$ cat src/rtl/dfr_ctrl_pkg.sv
// Shared encodings for the DFR batch controller: FSM states, run modes, error codes.
// Latency: n/a (constants only).
// Backpressure: n/a (constants only).
package dfr_ctrl_pkg;

  // FSM state encoding, kept as plain constants for legacy tools.
  localparam logic [2:0] ST_IDLE     = 3'd0;
  localparam logic [2:0] ST_INIT     = 3'd1;
  localparam logic [2:0] ST_RES_RUN  = 3'd2;
  localparam logic [2:0] ST_MM_START = 3'd3;
  localparam logic [2:0] ST_MM_RUN   = 3'd4;
  localparam logic [2:0] ST_NEXT     = 3'd5;
  localparam logic [2:0] ST_DONE     = 3'd6;

  typedef enum logic [1:0] {
    MODE_FULL         = 2'b00,
    MODE_RES_ONLY     = 2'b01,
    MODE_READOUT_ONLY = 2'b10,
    MODE_RESERVED     = 2'b11
  } mode_e;

  localparam logic [1:0] ERR_NONE     = 2'b00;
  localparam logic [1:0] ERR_RES_TMO  = 2'b01;
  localparam logic [1:0] ERR_MM_TMO   = 2'b10;
  localparam logic [1:0] ERR_BAD_MODE = 2'b11;

endpackage

$ cat src/rtl/dfr_stage_watchdog.sv
// Per-stage busy handshake tracker and timeout watchdog for one engine at a time.
// Latency: complete/timeout are combinational on busy and the registered count/seen.
// Backpressure: none; clear has priority over enable.
// Ports: clk, rst_n; clear (reset count/seen), enable (stage active), busy (muxed engine busy);
//        seen (busy observed high this stage), complete (seen and busy low), timeout.
module dfr_stage_watchdog #(
  parameter int TIMEOUT_CYCLES = 65535,
  parameter int TMO_W          = $clog2(TIMEOUT_CYCLES + 1)
) (
  input  logic clk,
  input  logic rst_n,
  input  logic clear,
  input  logic enable,
  input  logic busy,
  output logic seen,
  output logic complete,
  output logic timeout
);

  localparam logic [TMO_W-1:0] TMO_MAX = TMO_W'(TIMEOUT_CYCLES);

  logic [TMO_W-1:0] cnt_q, cnt_d, cnt_inc;
  logic             seen_q, seen_d;

  // Saturating: the counter parks at TIMEOUT_CYCLES and never wraps.
  assign cnt_inc = (cnt_q == TMO_MAX) ? cnt_q : cnt_q + TMO_W'(1);

  always_comb begin
    cnt_d  = cnt_q;
    seen_d = seen_q;
    if (clear) begin
      cnt_d  = '0;
      seen_d = 1'b0;
    end else if (enable) begin
      cnt_d = cnt_inc;
      if (busy) seen_d = 1'b1;
    end
  end

  always_ff @(posedge clk or negedge rst_n) begin
    if (!rst_n) begin
      cnt_q  <= '0;
      seen_q <= 1'b0;
    end else begin
      cnt_q  <= cnt_d;
      seen_q <= seen_d;
    end
  end

  assign seen     = seen_q;
  assign complete = enable && seen_q && !busy;
  // The count reaches TIMEOUT_CYCLES at the end of this cycle, so the stage
  // has occupied exactly TIMEOUT_CYCLES cycles when this fires.
  assign timeout  = enable && (cnt_inc == TMO_MAX);

endmodule

$ cat src/rtl/dfr_batch_controller.sv
// Sequences a batch of samples through the reservoir and matrix-multiply engines.
// Latency: start -> INIT next cycle, first stage the cycle after; Moore outputs except abort resets.
// Backpressure: start ignored outside IDLE; abort returns to IDLE next edge from any active state.
// Ports: clk, rst_n; start/abort/mode/num_samples from registers; engine busy inputs;
//        engine reset/enable/start outputs; busy, sample_idx, dfr_done, error, error_code.
module dfr_batch_controller
  import dfr_ctrl_pkg::*;
#(
  parameter int SAMPLE_W       = 16,
  parameter int TIMEOUT_CYCLES = 65535,
  parameter int TMO_W          = $clog2(TIMEOUT_CYCLES + 1)
) (
  input  logic                clk,
  input  logic                rst_n,
  input  logic                start,
  input  logic                abort,
  input  logic [1:0]          mode,
  input  logic [SAMPLE_W-1:0] num_samples,
  input  logic                reservoir_busy,
  input  logic                matrix_multiply_busy,
  output logic                busy,
  output logic                reservoir_rst,
  output logic                matrix_multiply_rst,
  output logic                reservoir_en,
  output logic                reservoir_history_en,
  output logic                matrix_multiply_start,
  output logic [SAMPLE_W-1:0] sample_idx,
  output logic                dfr_done,
  output logic                error,
  output logic [1:0]          error_code
);

  logic [2:0]          state_q, state_d;
  logic [1:0]          mode_q, mode_d;
  logic [SAMPLE_W-1:0] num_q, num_d;
  logic [SAMPLE_W-1:0] idx_q, idx_d;
  logic [1:0]          code_q, code_d;

  logic in_stage, abort_hit, stage_busy;
  logic wd_seen, wd_complete, wd_timeout, stage_done;

  assign in_stage   = (state_q == ST_RES_RUN) || (state_q == ST_MM_RUN);
  assign abort_hit  = abort && (state_q != ST_IDLE);
  assign stage_busy = (state_q == ST_MM_RUN) ? matrix_multiply_busy : reservoir_busy;

  // Stages are only ever entered from a non-stage state, so holding the
  // watchdog clear outside the stages clears it on every stage entry.
  dfr_stage_watchdog #(
    .TIMEOUT_CYCLES (TIMEOUT_CYCLES),
    .TMO_W          (TMO_W)
  ) u_watchdog (
    .clk      (clk),
    .rst_n    (rst_n),
    .clear    (!in_stage),
    .enable   (in_stage),
    .busy     (stage_busy),
    .seen     (wd_seen),
    .complete (wd_complete),
    .timeout  (wd_timeout)
  );

  assign stage_done = wd_seen && wd_complete;

  always_comb begin
    state_d = state_q;
    mode_d  = mode_q;
    num_d   = num_q;
    idx_d   = idx_q;
    code_d  = code_q;
    case (state_q)
      ST_IDLE: begin
        if (start) begin
          mode_d = mode;
          num_d  = num_samples;
          idx_d  = '0;
          if (mode == MODE_RESERVED) begin
            code_d = ERR_BAD_MODE;
          end else begin
            code_d  = ERR_NONE;
            state_d = ST_INIT;
          end
        end
      end
      ST_INIT: begin
        if (num_q == '0)                      state_d = ST_DONE;
        else if (mode_q == MODE_READOUT_ONLY) state_d = ST_MM_START;
        else                                  state_d = ST_RES_RUN;
      end
      ST_RES_RUN: begin
        if (wd_timeout) begin
          state_d = ST_IDLE;
          code_d  = ERR_RES_TMO;
        end else if (stage_done) begin
          state_d = (mode_q == MODE_FULL) ? ST_MM_START : ST_NEXT;
        end
      end
      ST_MM_START: state_d = ST_MM_RUN;
      ST_MM_RUN: begin
        if (wd_timeout) begin
          state_d = ST_IDLE;
          code_d  = ERR_MM_TMO;
        end else if (stage_done) begin
          state_d = ST_NEXT;
        end
      end
      ST_NEXT: begin
        // Compare before incrementing so the last index of a full-range batch never wraps.
        if (idx_q == num_q - SAMPLE_W'(1)) begin
          state_d = ST_DONE;
        end else begin
          idx_d   = idx_q + SAMPLE_W'(1);
          state_d = (mode_q == MODE_READOUT_ONLY) ? ST_MM_START : ST_RES_RUN;
        end
      end
      ST_DONE: state_d = ST_IDLE;
      default: state_d = ST_IDLE;
    endcase
    // Abort beats timeout and completion: error and index are left untouched.
    if (abort_hit) begin
      state_d = ST_IDLE;
      code_d  = code_q;
      idx_d   = idx_q;
    end
  end

  always_ff @(posedge clk or negedge rst_n) begin
    if (!rst_n) begin
      state_q <= ST_IDLE;
      mode_q  <= '0;
      num_q   <= '0;
      idx_q   <= '0;
      code_q  <= ERR_NONE;
    end else begin
      state_q <= state_d;
      mode_q  <= mode_d;
      num_q   <= num_d;
      idx_q   <= idx_d;
      code_q  <= code_d;
    end
  end

  assign busy                  = (state_q != ST_IDLE);
  assign reservoir_rst         = (state_q == ST_INIT) || abort_hit;
  assign matrix_multiply_rst   = (state_q == ST_INIT) || abort_hit;
  assign reservoir_en          = (state_q == ST_RES_RUN);
  assign reservoir_history_en  = (state_q == ST_RES_RUN);
  assign matrix_multiply_start = (state_q == ST_MM_START);
  assign dfr_done              = (state_q == ST_DONE);
  assign sample_idx            = idx_q;
  assign error_code            = code_q;
  assign error                 = (code_q != ERR_NONE);

endmodule
$ cat config.mk
export PLATFORM = ihp-sg13g2
export DESIGN_NAME = dfr_batch_controller
export DESIGN_NICKNAME = d
export VERILOG_FILES = /design/src/rtl/dfr_ctrl_pkg.sv /design/src/rtl/dfr_stage_watchdog.sv /design/src/rtl/dfr_batch_controller.sv
export SDC_FILE = /design/constraint.sdc
export NUM_CORES = 1
export LEC_CHECK = 0
export BUFFER_PORTS_ARGS = -buffer_cell sg13g2_buf_2
export CORE_MARGIN = 20
export CORE_UTILIZATION = 55
export DETAILED_ROUTE_END_ITERATION = 6
export GPL_TIMING_DRIVEN = 0
export PLACE_DENSITY = 0.8
export SLEW_MARGIN = 0
export SYNTH_ARGS = -nofsm -noshare
export SYNTH_HDL_FRONTEND = slang
export SYNTH_HIERARCHICAL = 1
export SYNTH_SLANG_ARGS = --single-unit
export TNS_END_PERCENT = 50
$ cat constraint.sdc
create_clock -name clk -period 2.1 [get_ports clk]
set_input_delay 0.63 -clock clk [delete_from_list [all_inputs] [get_ports clk]]
set_output_delay 0.63 -clock clk [all_outputs]
set_load 0.005 [all_outputs]
Yosys cells after proc, flatten, opt, wreduce, memory -nomap -nowiden
Cells that the tools add are included.
{ "word_totals": {"reg_bits": 56, "latchBits": 0, "mem_bits_rw": 0, "romBits": 0, "input_bits": 24, "out_inout_bits": 26, "memories": 0} }
{ "op_classes": {"addsub": 3, "n_mul": 0, "n_div": 0, "n_lt_le_gt_ge": 0, "eq_ne": 20, "n_shift": 0, "mux": 25, "bitwise": 1, "reduce_logical": 19} }
{ "ops": {"columns": ["operator", "n"], "rows": [
  ["16-bit 2-to-1 mux", 4],
  ["16-bit by 1-bit adder with 16-bit output (second input constant)", 2],
  ["16-bit == test (second input constant)", 2],
  ["16-bit one-hot mux with 2 select lines", 1],
  ["3-bit 2-to-1 mux", 10],
  ["3-bit one-hot mux with 6 select lines", 1],
  ["16-bit == test", 1],
  ["16-bit logical NOT", 1],
  ["16-bit by 1-bit subtractor with 16-bit output (second input constant)", 1],
  ["3-bit == test (second input constant)", 3],
  ["2-bit 2-to-1 mux", 4],
  ["4-bit AND reduction", 2],
  ["3-bit by 2-bit == test with 1-bit output (second input constant)", 2],
  ["2-bit by 1-bit != test with 1-bit output (second input constant)", 3],
  ["3-bit != test (second input constant)", 2],
  ["2-bit one-hot mux with 3 select lines", 1],
  ["3-bit nonzero test", 2],
  ["1-bit logical AND", 5],
  ["5-bit AND reduction", 1],
  ["2-bit == test (second input constant)", 2],
  ["1-bit 2-to-1 mux", 4],
  ["2-bit != test (second input constant)", 2],
  ["4-bit by 1-bit != test with 1-bit output (second input constant)", 1],
  ["4-bit by 3-bit != test with 1-bit output (second input constant)", 1],
  ["8 further kinds", 10]
]} }

Longest topological paths before layout
Gate-level depths: netlist of the first run.
{ "depth": {"depth_word": 9, "mapped_depth": 11, "ltp_nobuf": 11} }

Modules after synthesis
The synthesis of the first run kept the hierarchy.
{ "by_module_without_submodules": {"columns": ["mod", "instances", "cells_per_inst", "area_per_inst_um2", "seq_area_each_um2"], "rows": [
  ["dfr_batch_controller", 1, 324, 4884.3, 1910.6],
  ["dfr_stage_watchdog", 1, 102, 1658.4, 832.8]
]} }

Worst setup path before layout of the first run
No wires, ideal clock.
{ "synth_path": {"kind": "register to register", "startpoint": "register num_q[1]", "endpoint": "register idx_q[8], in the netlist sample_idx[8]", "arrival_time_ns": 1.439, "required_time_ns": 1.978, "setup_slack_ns": 0.539, "stages_incl_launch_ff": 11, "path_buffers": 2, "path_cell_list": "dfrbpq_1 nor4_2 nand4_1 buf_2 nor2_1 mux2_1 o21ai_1 nor2_2 buf_2 or4_1 nand4_1"} }
{ "synth_between": {"elab_chain_len": 4} }
{ "synth_lines": {"columns": ["element", "line_no", "rtl"], "rows": [
  ["start, declared", "dfr_batch_controller.sv:35", "logic [SAMPLE_W-1:0] num_q, num_d;"],
  ["start signal, assigned", "dfr_batch_controller.sv:136", "num_q <= num_d;"],
  ["16-bit by 1-bit subtractor with 16-bit output", "dfr_batch_controller.sv:108", "if (idx_q == num_q - SAMPLE_W'(1)) begin"],
  ["16-bit == test", "dfr_batch_controller.sv:108", null],
  ["2-bit != test (no source line)", null, null],
  ["4-bit AND reduction (no source line)", null, null],
  ["end signal, assigned", "dfr_batch_controller.sv:137", "idx_q <= idx_d;"],
  ["end, declared", "dfr_batch_controller.sv:36", "logic [SAMPLE_W-1:0] idx_q, idx_d;"]
]} }
No other way between the ends.
A chain may end at the register's enable or synchronous reset.

Final worst setup path of the first run
{ "layout_path": {"startpoint": "register num_q[3]", "endpoint": "register idx_q[3], in the netlist sample_idx[3]"} }
The elaborated chain is that of the path after synthesis.

==> impl_metrics.json, run 1 <==
{
  "drive_gt1_frac": 0.138,
  "grt.total_usage": 0.0871,
  "grt_max_degree": 9,
  "rsz0062_at_grt": "no",
  "fin_skew_ns": 0.00487,
  "ys.flop_type": "dfrbpq_1",
  "via_per_inst": 6.89,
  "min_path_type": "flip-flop to flip-flop",
  "initial_core_util": 0.570,
  "ys_types": 33,
  "yosysWarnings": 4,
  "synth_area_mm2": 0.00654,
  "layout.nets": 548,
  "overflow": 0,
  "gp_congestion": 0.515,
  "drv_fanout": 0,
  "tap_cells": 0,
  "port_buffers": 49,
  "setup_violations": 0,
  "final_cells": 522,
  "syn2layout_area_growth_pct": 13.2,
  "ys_seq_elements": 56,
  "period_minus_slack_ns": 1.97,
  "p_leak_uw": 0.292,
  "ant_nets": 0,
  "powerDensity_mw_per_mm2": 455,
  "die_h_um": 149,
  "slew_viol_final": 0,
  "arrival_ns": 2.08,
  "ir_worst_vdd_uv": 7240,
  "clock-root-buffer": "buf_4",
  "drc": 0,
  "cts_tree": "built",
  "cp-end-kind": "flip-flop",
  "dp.cells": 511,
  "drtPass1Iterations": 5,
  "drt_iter0_drc": 233,
  "max_slew_margin": 0.848,
  "cts_sinks": 56,
  "fin_setup_tns_ns": 0,
  "vias": 3598,
  "fmax_mhz": 508,
  "status": "complete, no violations",
  "syn_area_per_cell_um2": 15.4,
  "routed_wl_mm": 14.0,
  "core_mm2": 0.0115,
  "grt_pass1_wl_mm": 22.0,
  "antenna_found_initial": 0,
  "clk_pin_slew_ns": 0.05,
  "ys_seq_area_frac": 0.419,
  "critPathLaunchType": "flip-flop",
  "io_pins": 50,
  "r2r_setup_slack_ns": 0.13,
  "period_share": 0.937,
  "cp.required_ns": 2.21,
  "die_w_um": 149,
  "synth_cells": 426,
  "numCtsBuffers": 9,
  "diodes": 0,
  "dp_hpwl_mm": 11.1,
  "max_cap_viol_count": 0,
  "cts_buffer_depth": 2,
  "worstMarginPinSlew_ns": 0.382,
  "post_drt_wl_per_cell_um": 26.8,
  "rows": 28,
  "hold_viol_final": 0,
  "synth_fp_nets": 450,
  "clkLatencyLatePin_ns": 0.24,
  "grt_pass1_vias": 3420,
  "dieArea_mm2": 0.0222,
  "crit_path_max_fanout": 8,
  "htree_levels": 3,
  "critPathKind": "flip-flop to flip-flop"
}
[critical path, cell delays in order, from the launching register on]
cell      delay (ns)
dfrbpq_1        0.22
nor4_2          0.15
buf_2           0.14
nand4_1         0.11
buf_2           0.15
nor2_1          0.08
mux2_1          0.17
o21ai_1         0.19
nor2_2          0.11
buf_2           0.11
buf_1           0.14
or4_1           0.23
nand4_1         0.05
[timing repair]
item,4_1_cts,5_1_grt
setup buffers,0,2
hold buffers,0,0
resized for setup,0,1
endpoints found under the setup margin,0,16
endpoints found under the hold margin,0,0
[report_power, final]
group          switching, µW  total (µW)  internal [µW]
combinational            583        1100            514
clock                    221         379            158
sequential               156        1890           1740
[state kept, by name, indices dropped and copies added (netlist names)]
name and count:
error_code 2, mode_q 2, num_q 16, sample_idx 16, state_q 3, u_watchdog/cnt_q 16, u_watchdog/seen 1
[stage by stage]
stage / power (µW) / setup slack [ns] / instance area (µm²) / utilization / hold slack [ns]
final: 3370 / 0.133 / 7410 / 0.645 / 0.301
after global routing: 3530 / 0.00894 / 7410 / 0.645 / 0.334
after CTS: 3360 / 0.0421 / 7380 / 0.643 / 0.304
after detailed placement: 2980 / 0.0610 / 7250 / 0.631 / 0.291
after global placement: 2890 / 0.201 / 6990 / 0.609 / 0.283
after floorplan: 2610 / 0.539 / 6540 / - / 0.271
[cell usage in the layout, fill, tap and decap left out, types with 20 or more instances in the layout]
master and count:
nand2_1 27, buf_1 57, nand3_1 46, o21ai_1 30, nand4_1 24, nor2_1 22
and2_1 20, a21oi_1 24, buf_2 54, mux2_1 25, dfrbpq_1 56
[cell usage after synthesis (8+ instances only)]
master	instances	area share
mux2_1	25	0.069
nand4_1	24	0.040
or4_1	16	0.035
buf_1	20	0.022
dfrbpq_1	56	0.42
a21oi_1	24	0.033
nand3b_1	8	0.016
or2_1	8	0.011
inv_1	19	0.016
nor4_1	13	0.022
and2_1	20	0.028
nor2_1	22	0.024
xnor2_1	8	0.018
nand2_1	27	0.030
nand3_1	46	0.064
o21ai_1	30	0.042
nor3_1	9	0.012
[worst paths after layout]
path / start / endpoint / cells past startpoint
min in group asynchronous: rst_n / u_watchdog/cnt_q[15]$_DFFE_PN0P_ / 3
worst max-delay path: num_q[3]$_DFFE_PN0P_ / sample_idx[3]$_DFFE_PN0P_ / 12
worst min-delay path: u_watchdog/seen$_DFFE_PN0P_ / u_watchdog/seen$_DFFE_PN0P_ / 2
worst min register to register: u_watchdog/seen$_DFFE_PN0P_ / u_watchdog/seen$_DFFE_PN0P_ / 2
max in group asynchronous: rst_n / num_q[15]$_DFFE_PN0P_ / 5
worst max register to register: num_q[3]$_DFFE_PN0P_ / sample_idx[3]$_DFFE_PN0P_ / 12
[logic make-up (layout without fill, tap and decap cells)]
kind of cell | Yosys count | in the layout | share of synthesized area
xor gates and xnor gates | 14 | 14 | 0.0311
buffers and inverters | 46 | 142 | 0.0530
AOI/OAI and AO/OA | 65 | 65 | 0.0971
DFF | 56 | 56 | 0.419
and+or+nand+nor | 220 | 220 | 0.330
muxes | 25 | 25 | 0.0693
[layer usage]
metal	track usage	vias up	wire, µm
Metal5	0	-	39
Metal4	0	6	680
Metal3	0.133	158	6190
Metal2	0.227	1649	7090
Metal1	-	1785	-
[cell type report]
class / instances / area [µm²]
flip-flops and latches: 56 / 2740
clock buffers: 9 / 131
inverters: 19 / 103
fillers: 585 / 4080
repair buffers: 87 / 722
plain buffers: 27 / 243
multi-input cells: 324 / 3460
No activity file was read; power rests on OpenSTA's default activity.
==> run 2: changes to the inputs <==
- CTS_BUF_LIST: not set -> sg13g2_buf_16
- SLEW_MARGIN: 0 -> 20
==> run 2 against run 1 <==
Net effect:
- critical path depth unchanged
- routed wire length increased by 0.86%
- count of clock-buffer cells in the layout unchanged
- largest cell class unchanged
- largest power group unchanged
==> impl_metrics.json, run 2 (synthesis results as in run 1) <==
{
  "status": "complete, no violations",
  "core_mm2": 0.0115,
  "cpMaxStageDelayCell": "or4_1",
  "cp-end-kind": "flip-flop",
  "setup_violations": 0,
  "switching_share": 0.262,
  "fin_setup_tns_ns": 0,
  "gp_congestion": 0.515,
  "drc": 0,
  "crit_path_cell_trace": "nor4_2 > buf_2 > nand4_1 > buf_2 > nor2_1 > mux2_1 > o21ai_1 > nor2_2 > buf_2 > buf_1 > or4_1 > nand4_1",
  "vias": 3585,
  "ir_worst_vdd_uv": 9260,
  "drive_gt1_frac": 0.138,
  "place_area_mm2": 0.00725,
  "clock_power_share": 0.235,
  "crit_buf_inv": 4,
  "layout.nets": 548,
  "ant_nets": 0,
  "htree_levels": 3,
  "final_cell_area_mm2": 0.00768,
  "clock-root-buffer": "buf_16",
  "final_common_cell": "buf_1",
  "wl_metal3_mm": 6.22,
  "p_leak_uw": 0.286,
  "r2r_setup_slack_ns": 0.13,
  "crit_path_max_incr_delay_ns": 0.23,
  "routed_wl_mm": 14.1,
  "rows": 28,
  "final_cell_mix": "buf_1, dfrbpq_1, buf_2",
  "overflow": 0,
  "die_h_um": 149,
  "nFillCells": 552,
  "fin_worst_hold_slack_ns": 0.296,
  "grt_pass1_vias": 3488,
  "grt_pass1_wl_mm": 22.3,
  "cts_buffer_depth": 2,
  "crit_path_max_fanout": 8,
  "wl_metal2_mm": 6.88,
  "route.metal4.wl_mm": 1.01,
  "min_path_type": "flip-flop to flip-flop",
  "max_cap_viol_count": 0,
  "fin_skew_ns": 0.00222,
  "port_buffers": 49,
  "period_share": 0.940,
  "powerDensity_mw_per_mm2": 509,
  "drtPass1Iterations": 5,
  "antenna_found_initial": 0,
  "worstMarginPinSlew_ns": 0.377,
  "period_minus_slack_ns": 1.97,
  "critical_path.top_delay_family": "simple AND/OR/NAND/NOR gates",
  "cp.required_ns": 2.13,
  "die_w_um": 149,
  "regArea_mm2": 0.00274,
  "p_sw_uw": 1020,
  "dieArea_mm2": 0.0222,
  "clk_pin_slew_ns": 0.02,
  "pwr-share-seq": 0.486,
  "arrival_ns": 2.01,
  "initial_core_util": 0.570,
  "dp_hpwl_mm": 11.1,
  "tap_cells": 0,
  "highest_layer": "Metal5",
  "numCtsBuffers": 9,
  "cts_tree": "built",
  "critPathKind": "flip-flop to flip-flop",
  "cts_sinks": 56,
  "post_drt_wl_per_cell_um": 27.1,
  "max_slew_margin": 0.850,
  "diodes": 0,
  "pre_cts_ws_ns": 0.0610,
  "worst_slack_ns": 0.125,
  "hold_viol_final": 0,
  "grt.total_usage": 0.0884,
  "rsz0062_at_grt": "no",
  "via_per_inst": 6.87,
  "syn2layout_area_growth_pct": 17.4,
  "crit_path_frequent_cell": "buf_2",
  "fmax_mhz": 506,
  "power_uw": 3910,
  "comb_power_share": 0.279,
  "io_pins": 50,
  "internal_power_uw": 2880,
  "slew_viol_final": 0,
  "grt_max_degree": 9,
  "drt_iter0_drc": 206,
  "multi_input_area_mm2": 0.00346,
  "critPathLaunchType": "flip-flop",
  "drv_fanout": 0,
  "clkLatencyLatePin_ns": 0.16
}
-- run 2: worst reg2reg max path: cells and delay by family, from the launching register on --
family                 cells  stage delay (ns)
flip-flops                 1             0.21
multiplexers               1             0.17
AO/OA/AOI/OAI              1             0.19
AND/OR/NAND/NOR            6             0.74
buffers and inverters      4             0.55
-- run 2: power by group through the flow --
stage          Combinational [µW]  Sequential (µW)  Clock [µW]
6_report                     1090             1900         917
2_1_floorplan                 748             1870           0
3_3_place_gp                  993             1900           0
4_1_cts                      1080             1900         925
3_5_place_dp                 1080             1910           0
5_1_grt                      1200             1930         961
-- run 2: path summary, 6_finish.rpt --
kind                                             startpoint                                to  depth (start not counted)
min in group asynchronous                             rst_n  u_watchdog/cnt_q[15]$_DFFE_PN0P_                          3
worst min-delay path            u_watchdog/seen$_DFFE_PN0P_       u_watchdog/seen$_DFFE_PN0P_                          2
worst min register to register  u_watchdog/seen$_DFFE_PN0P_       u_watchdog/seen$_DFFE_PN0P_                          2
worst max register to register         num_q[3]$_DFFE_PN0P_         sample_idx[3]$_DFFE_PN0P_                         12
max in group asynchronous                             rst_n         sample_idx[7]$_DFFE_PN0P_                          5
worst max-delay path                   num_q[3]$_DFFE_PN0P_         sample_idx[3]$_DFFE_PN0P_                         12
-- run 2: per-layer routing --
metal | GRT usage | up-vias
Metal5 | 0.000325 | -
Metal4 | 0.00359 | 2
Metal1 | - | 1783
Metal2 | 0.228 | 1617
Metal3 | 0.134 | 183
-- run 2: what timing repair did --
action / CTS / global route
setup buffers: 0 / 2
hold buffers: 0 / 0
endpoints found under the setup margin: 0 / 16
resized for setup: 0 / 1
-- run 2: metrics by stage --
step | instances | utilization
after floorplan | 426 | -
after global placement | 475 | 0.609
after detailed placement | 511 | 0.631
after CTS | 520 | 0.667
after global routing | 522 | 0.669
final | 522 | 0.669
-- run 2: area by class of cell --
type	count	share of cell area
multi-input combinational	324	0.451
inverter	19	0.0135
sequential	56	0.357
buffer	27	0.0316
clock buffer	9	0.0531
timing repair buffer	87	0.0940
==> run 3: changes to the inputs <==
- CORE_UTILIZATION: 55 -> 47
- PLACE_DENSITY: 0.8 -> 0.71
==> run 3 against run 2 <==
Net effect:
- utilization shrank 9.2 points
- highest routed layer unchanged
- clock power grew 2%
- combinational power barely moved
- count of clock-buffer cells in the layout unchanged
- routed wire length up 2.6%
- design area rose by 0.14%
- non-clock buffer count rose by 1
==> impl_metrics.json, run 3 (synthesis results as in run 1) <==
{
  "grt_max_degree": 9,
  "timing.rr.end": "sample_idx[4]$_DFFE_PN0P_",
  "antenna_found_initial": 0,
  "fin_worst_hold_slack_ns": 0.292,
  "min_path_cells": 2,
  "fmax_mhz": 509,
  "dp.cells": 511,
  "critPathLaunchType": "flip-flop",
  "rows": 30,
  "regArea_mm2": 0.00274,
  "ir_worst_vdd_uv": 6290,
  "worstHoldEndpoint": "u_watchdog/seen$_DFFE_PN0P_",
  "ff2ff_path_depth": 12,
  "die_h_um": 158,
  "power_uw": 3940,
  "ant_nets": 0,
  "rsz0062_at_grt": "no",
  "slew_viol_final": 0,
  "worstMarginPinSlew_ns": 0.380,
  "cts_buffer_depth": 2,
  "final_cell_mix": "buf_1, dfrbpq_1, buf_2",
  "drtPass1Iterations": 4,
  "drt_iter0_drc": 240,
  "drv_fanout": 0,
  "diodes": 0,
  "htree_levels": 3,
  "min_path_type": "flip-flop to flip-flop",
  "gp_congestion": 0.494,
  "critPathKind": "flip-flop to flip-flop",
  "post_drt_wl_per_cell_um": 27.7,
  "powerDensity_mw_per_mm2": 512,
  "final_cells": 523,
  "r2r_setup_slack_ns": 0.14,
  "die_w_um": 158,
  "period_share": 0.936,
  "initial_core_util": 0.491,
  "routed_wl_mm": 14.5,
  "nFillCells": 732,
  "rr_startpoint": "num_q[3]$_DFFE_PN0P_",
  "multi_input_area_mm2": 0.00347,
  "numCtsBuffers": 9,
  "hold_viol_final": 0,
  "cp-end-kind": "flip-flop",
  "dieArea_mm2": 0.0250,
  "clock-root-buffer": "buf_16",
  "grt_pass1_vias": 3522,
  "clkLatencyLatePin_ns": 0.16,
  "arrival_ns": 2.00,
  "fin_setup_tns_ns": 0,
  "p_leak_uw": 0.394,
  "clk_pin_slew_ns": 0.02,
  "grt_pass1_wl_mm": 22.7,
  "drive_gt1_frac": 0.140,
  "syn2layout_area_growth_pct": 17.6,
  "tap_cells": 0,
  "crit_path_max_fanout": 8,
  "grt.total_usage": 0.0801,
  "setup_violations": 0,
  "layout.nets": 549,
  "via_per_inst": 6.95,
  "final_common_cell": "buf_1",
  "dp_hpwl_mm": 11.2,
  "period_minus_slack_ns": 1.96,
  "cts_sinks": 56,
  "min-delay-start": "u_watchdog/seen$_DFFE_PN0P_",
  "max_slew_margin": 0.849,
  "postCtsHoldBufs": 0,
  "io_pins": 50,
  "fin_skew_ns": 0.00199,
  "drc": 0,
  "cp.required_ns": 2.14,
  "status": "complete, no violations",
  "overflow": 0,
  "port_buffers": 49,
  "vias": 3633,
  "core_mm2": 0.0133,
  "cts_tree": "built",
  "max_cap_viol_count": 0,
  "final_core_util": 0.577
}
-- run 3: cell count changes in the layout (fill, tap and decap cells not counted), sizes merged --
cell and delta:
buf +1
-- run 3: cell type report --
type / count / share of cell area
timing repair buffer: 88 / 0.0948
inverter: 19 / 0.0134
buffer: 27 / 0.0316
sequential: 56 / 0.357
clock buffer: 9 / 0.0531
multi-input combinational: 324 / 0.451
-- run 3: routing by layer --
metal,wire length (µm),part of all wire,up-vias,global-route usage
Metal4,663,0.046,5,0.00279
Metal5,21,0.0014,-,0
Metal2,7370,0.51,1686,0.198
Metal3,6450,0.44,151,0.128
Metal1,-,-,1791,-
-- run 3: worst max-delay path, cell delays in order, from the launching register on --
cell	delay [ns]
dfrbpq_1	0.21
nor4_2	0.15
buf_2	0.14
nand4_1	0.10
buf_2	0.15
nor2_1	0.09
mux2_1	0.17
o21ai_1	0.18
nor2_2	0.11
buf_2	0.10
buf_1	0.16
or4_1	0.24
nand4_1	0.05
-- run 3: repair_timing --
item | in CTS | in global routing
setup buffers | 0 | 3
endpoints found under the setup margin | 0 | 16
resized for setup | 0 | 2
hold endpoints to repair | 0 | 0
-- run 3: worst max-delay path by stage --
stage	startpoint	end	slack (ns)	cells past startpoint
2_1_floorplan	num_q[1]$_DFFE_PN0P_	sample_idx[8]$_DFFE_PN0P_	0.54	10
3_3_place_gp	num_q[1]$_DFFE_PN0P_	sample_idx[2]$_DFFE_PN0P_	0.18	10
3_5_place_dp	num_q[1]$_DFFE_PN0P_	sample_idx[4]$_DFFE_PN0P_	0.02	11
4_1_cts	num_q[1]$_DFFE_PN0P_	sample_idx[4]$_DFFE_PN0P_	0.03	11
5_1_grt	num_q[3]$_DFFE_PN0P_	sample_idx[4]$_DFFE_PN0P_	0.006	12
6_report	num_q[3]$_DFFE_PN0P_	sample_idx[4]$_DFFE_PN0P_	0.14	12
-- run 3: through the flow --
step,worst slack (ns),area [µm²]
finish,0.135,7690
global route,0.00607,7690
CTS,0.0250,7660
detailed placement,0.0214,7250
global placement,0.179,6990
floorplan,0.539,6540
-- run 3: report_power, final --
group | total (µW) | switching [µW] | internal, µW
Clock | 931 | 308 | 623
Sequential | 1900 | 155 | 1750
Combinational | 1110 | 594 | 515
Total | 3940 | 1060 | 2890
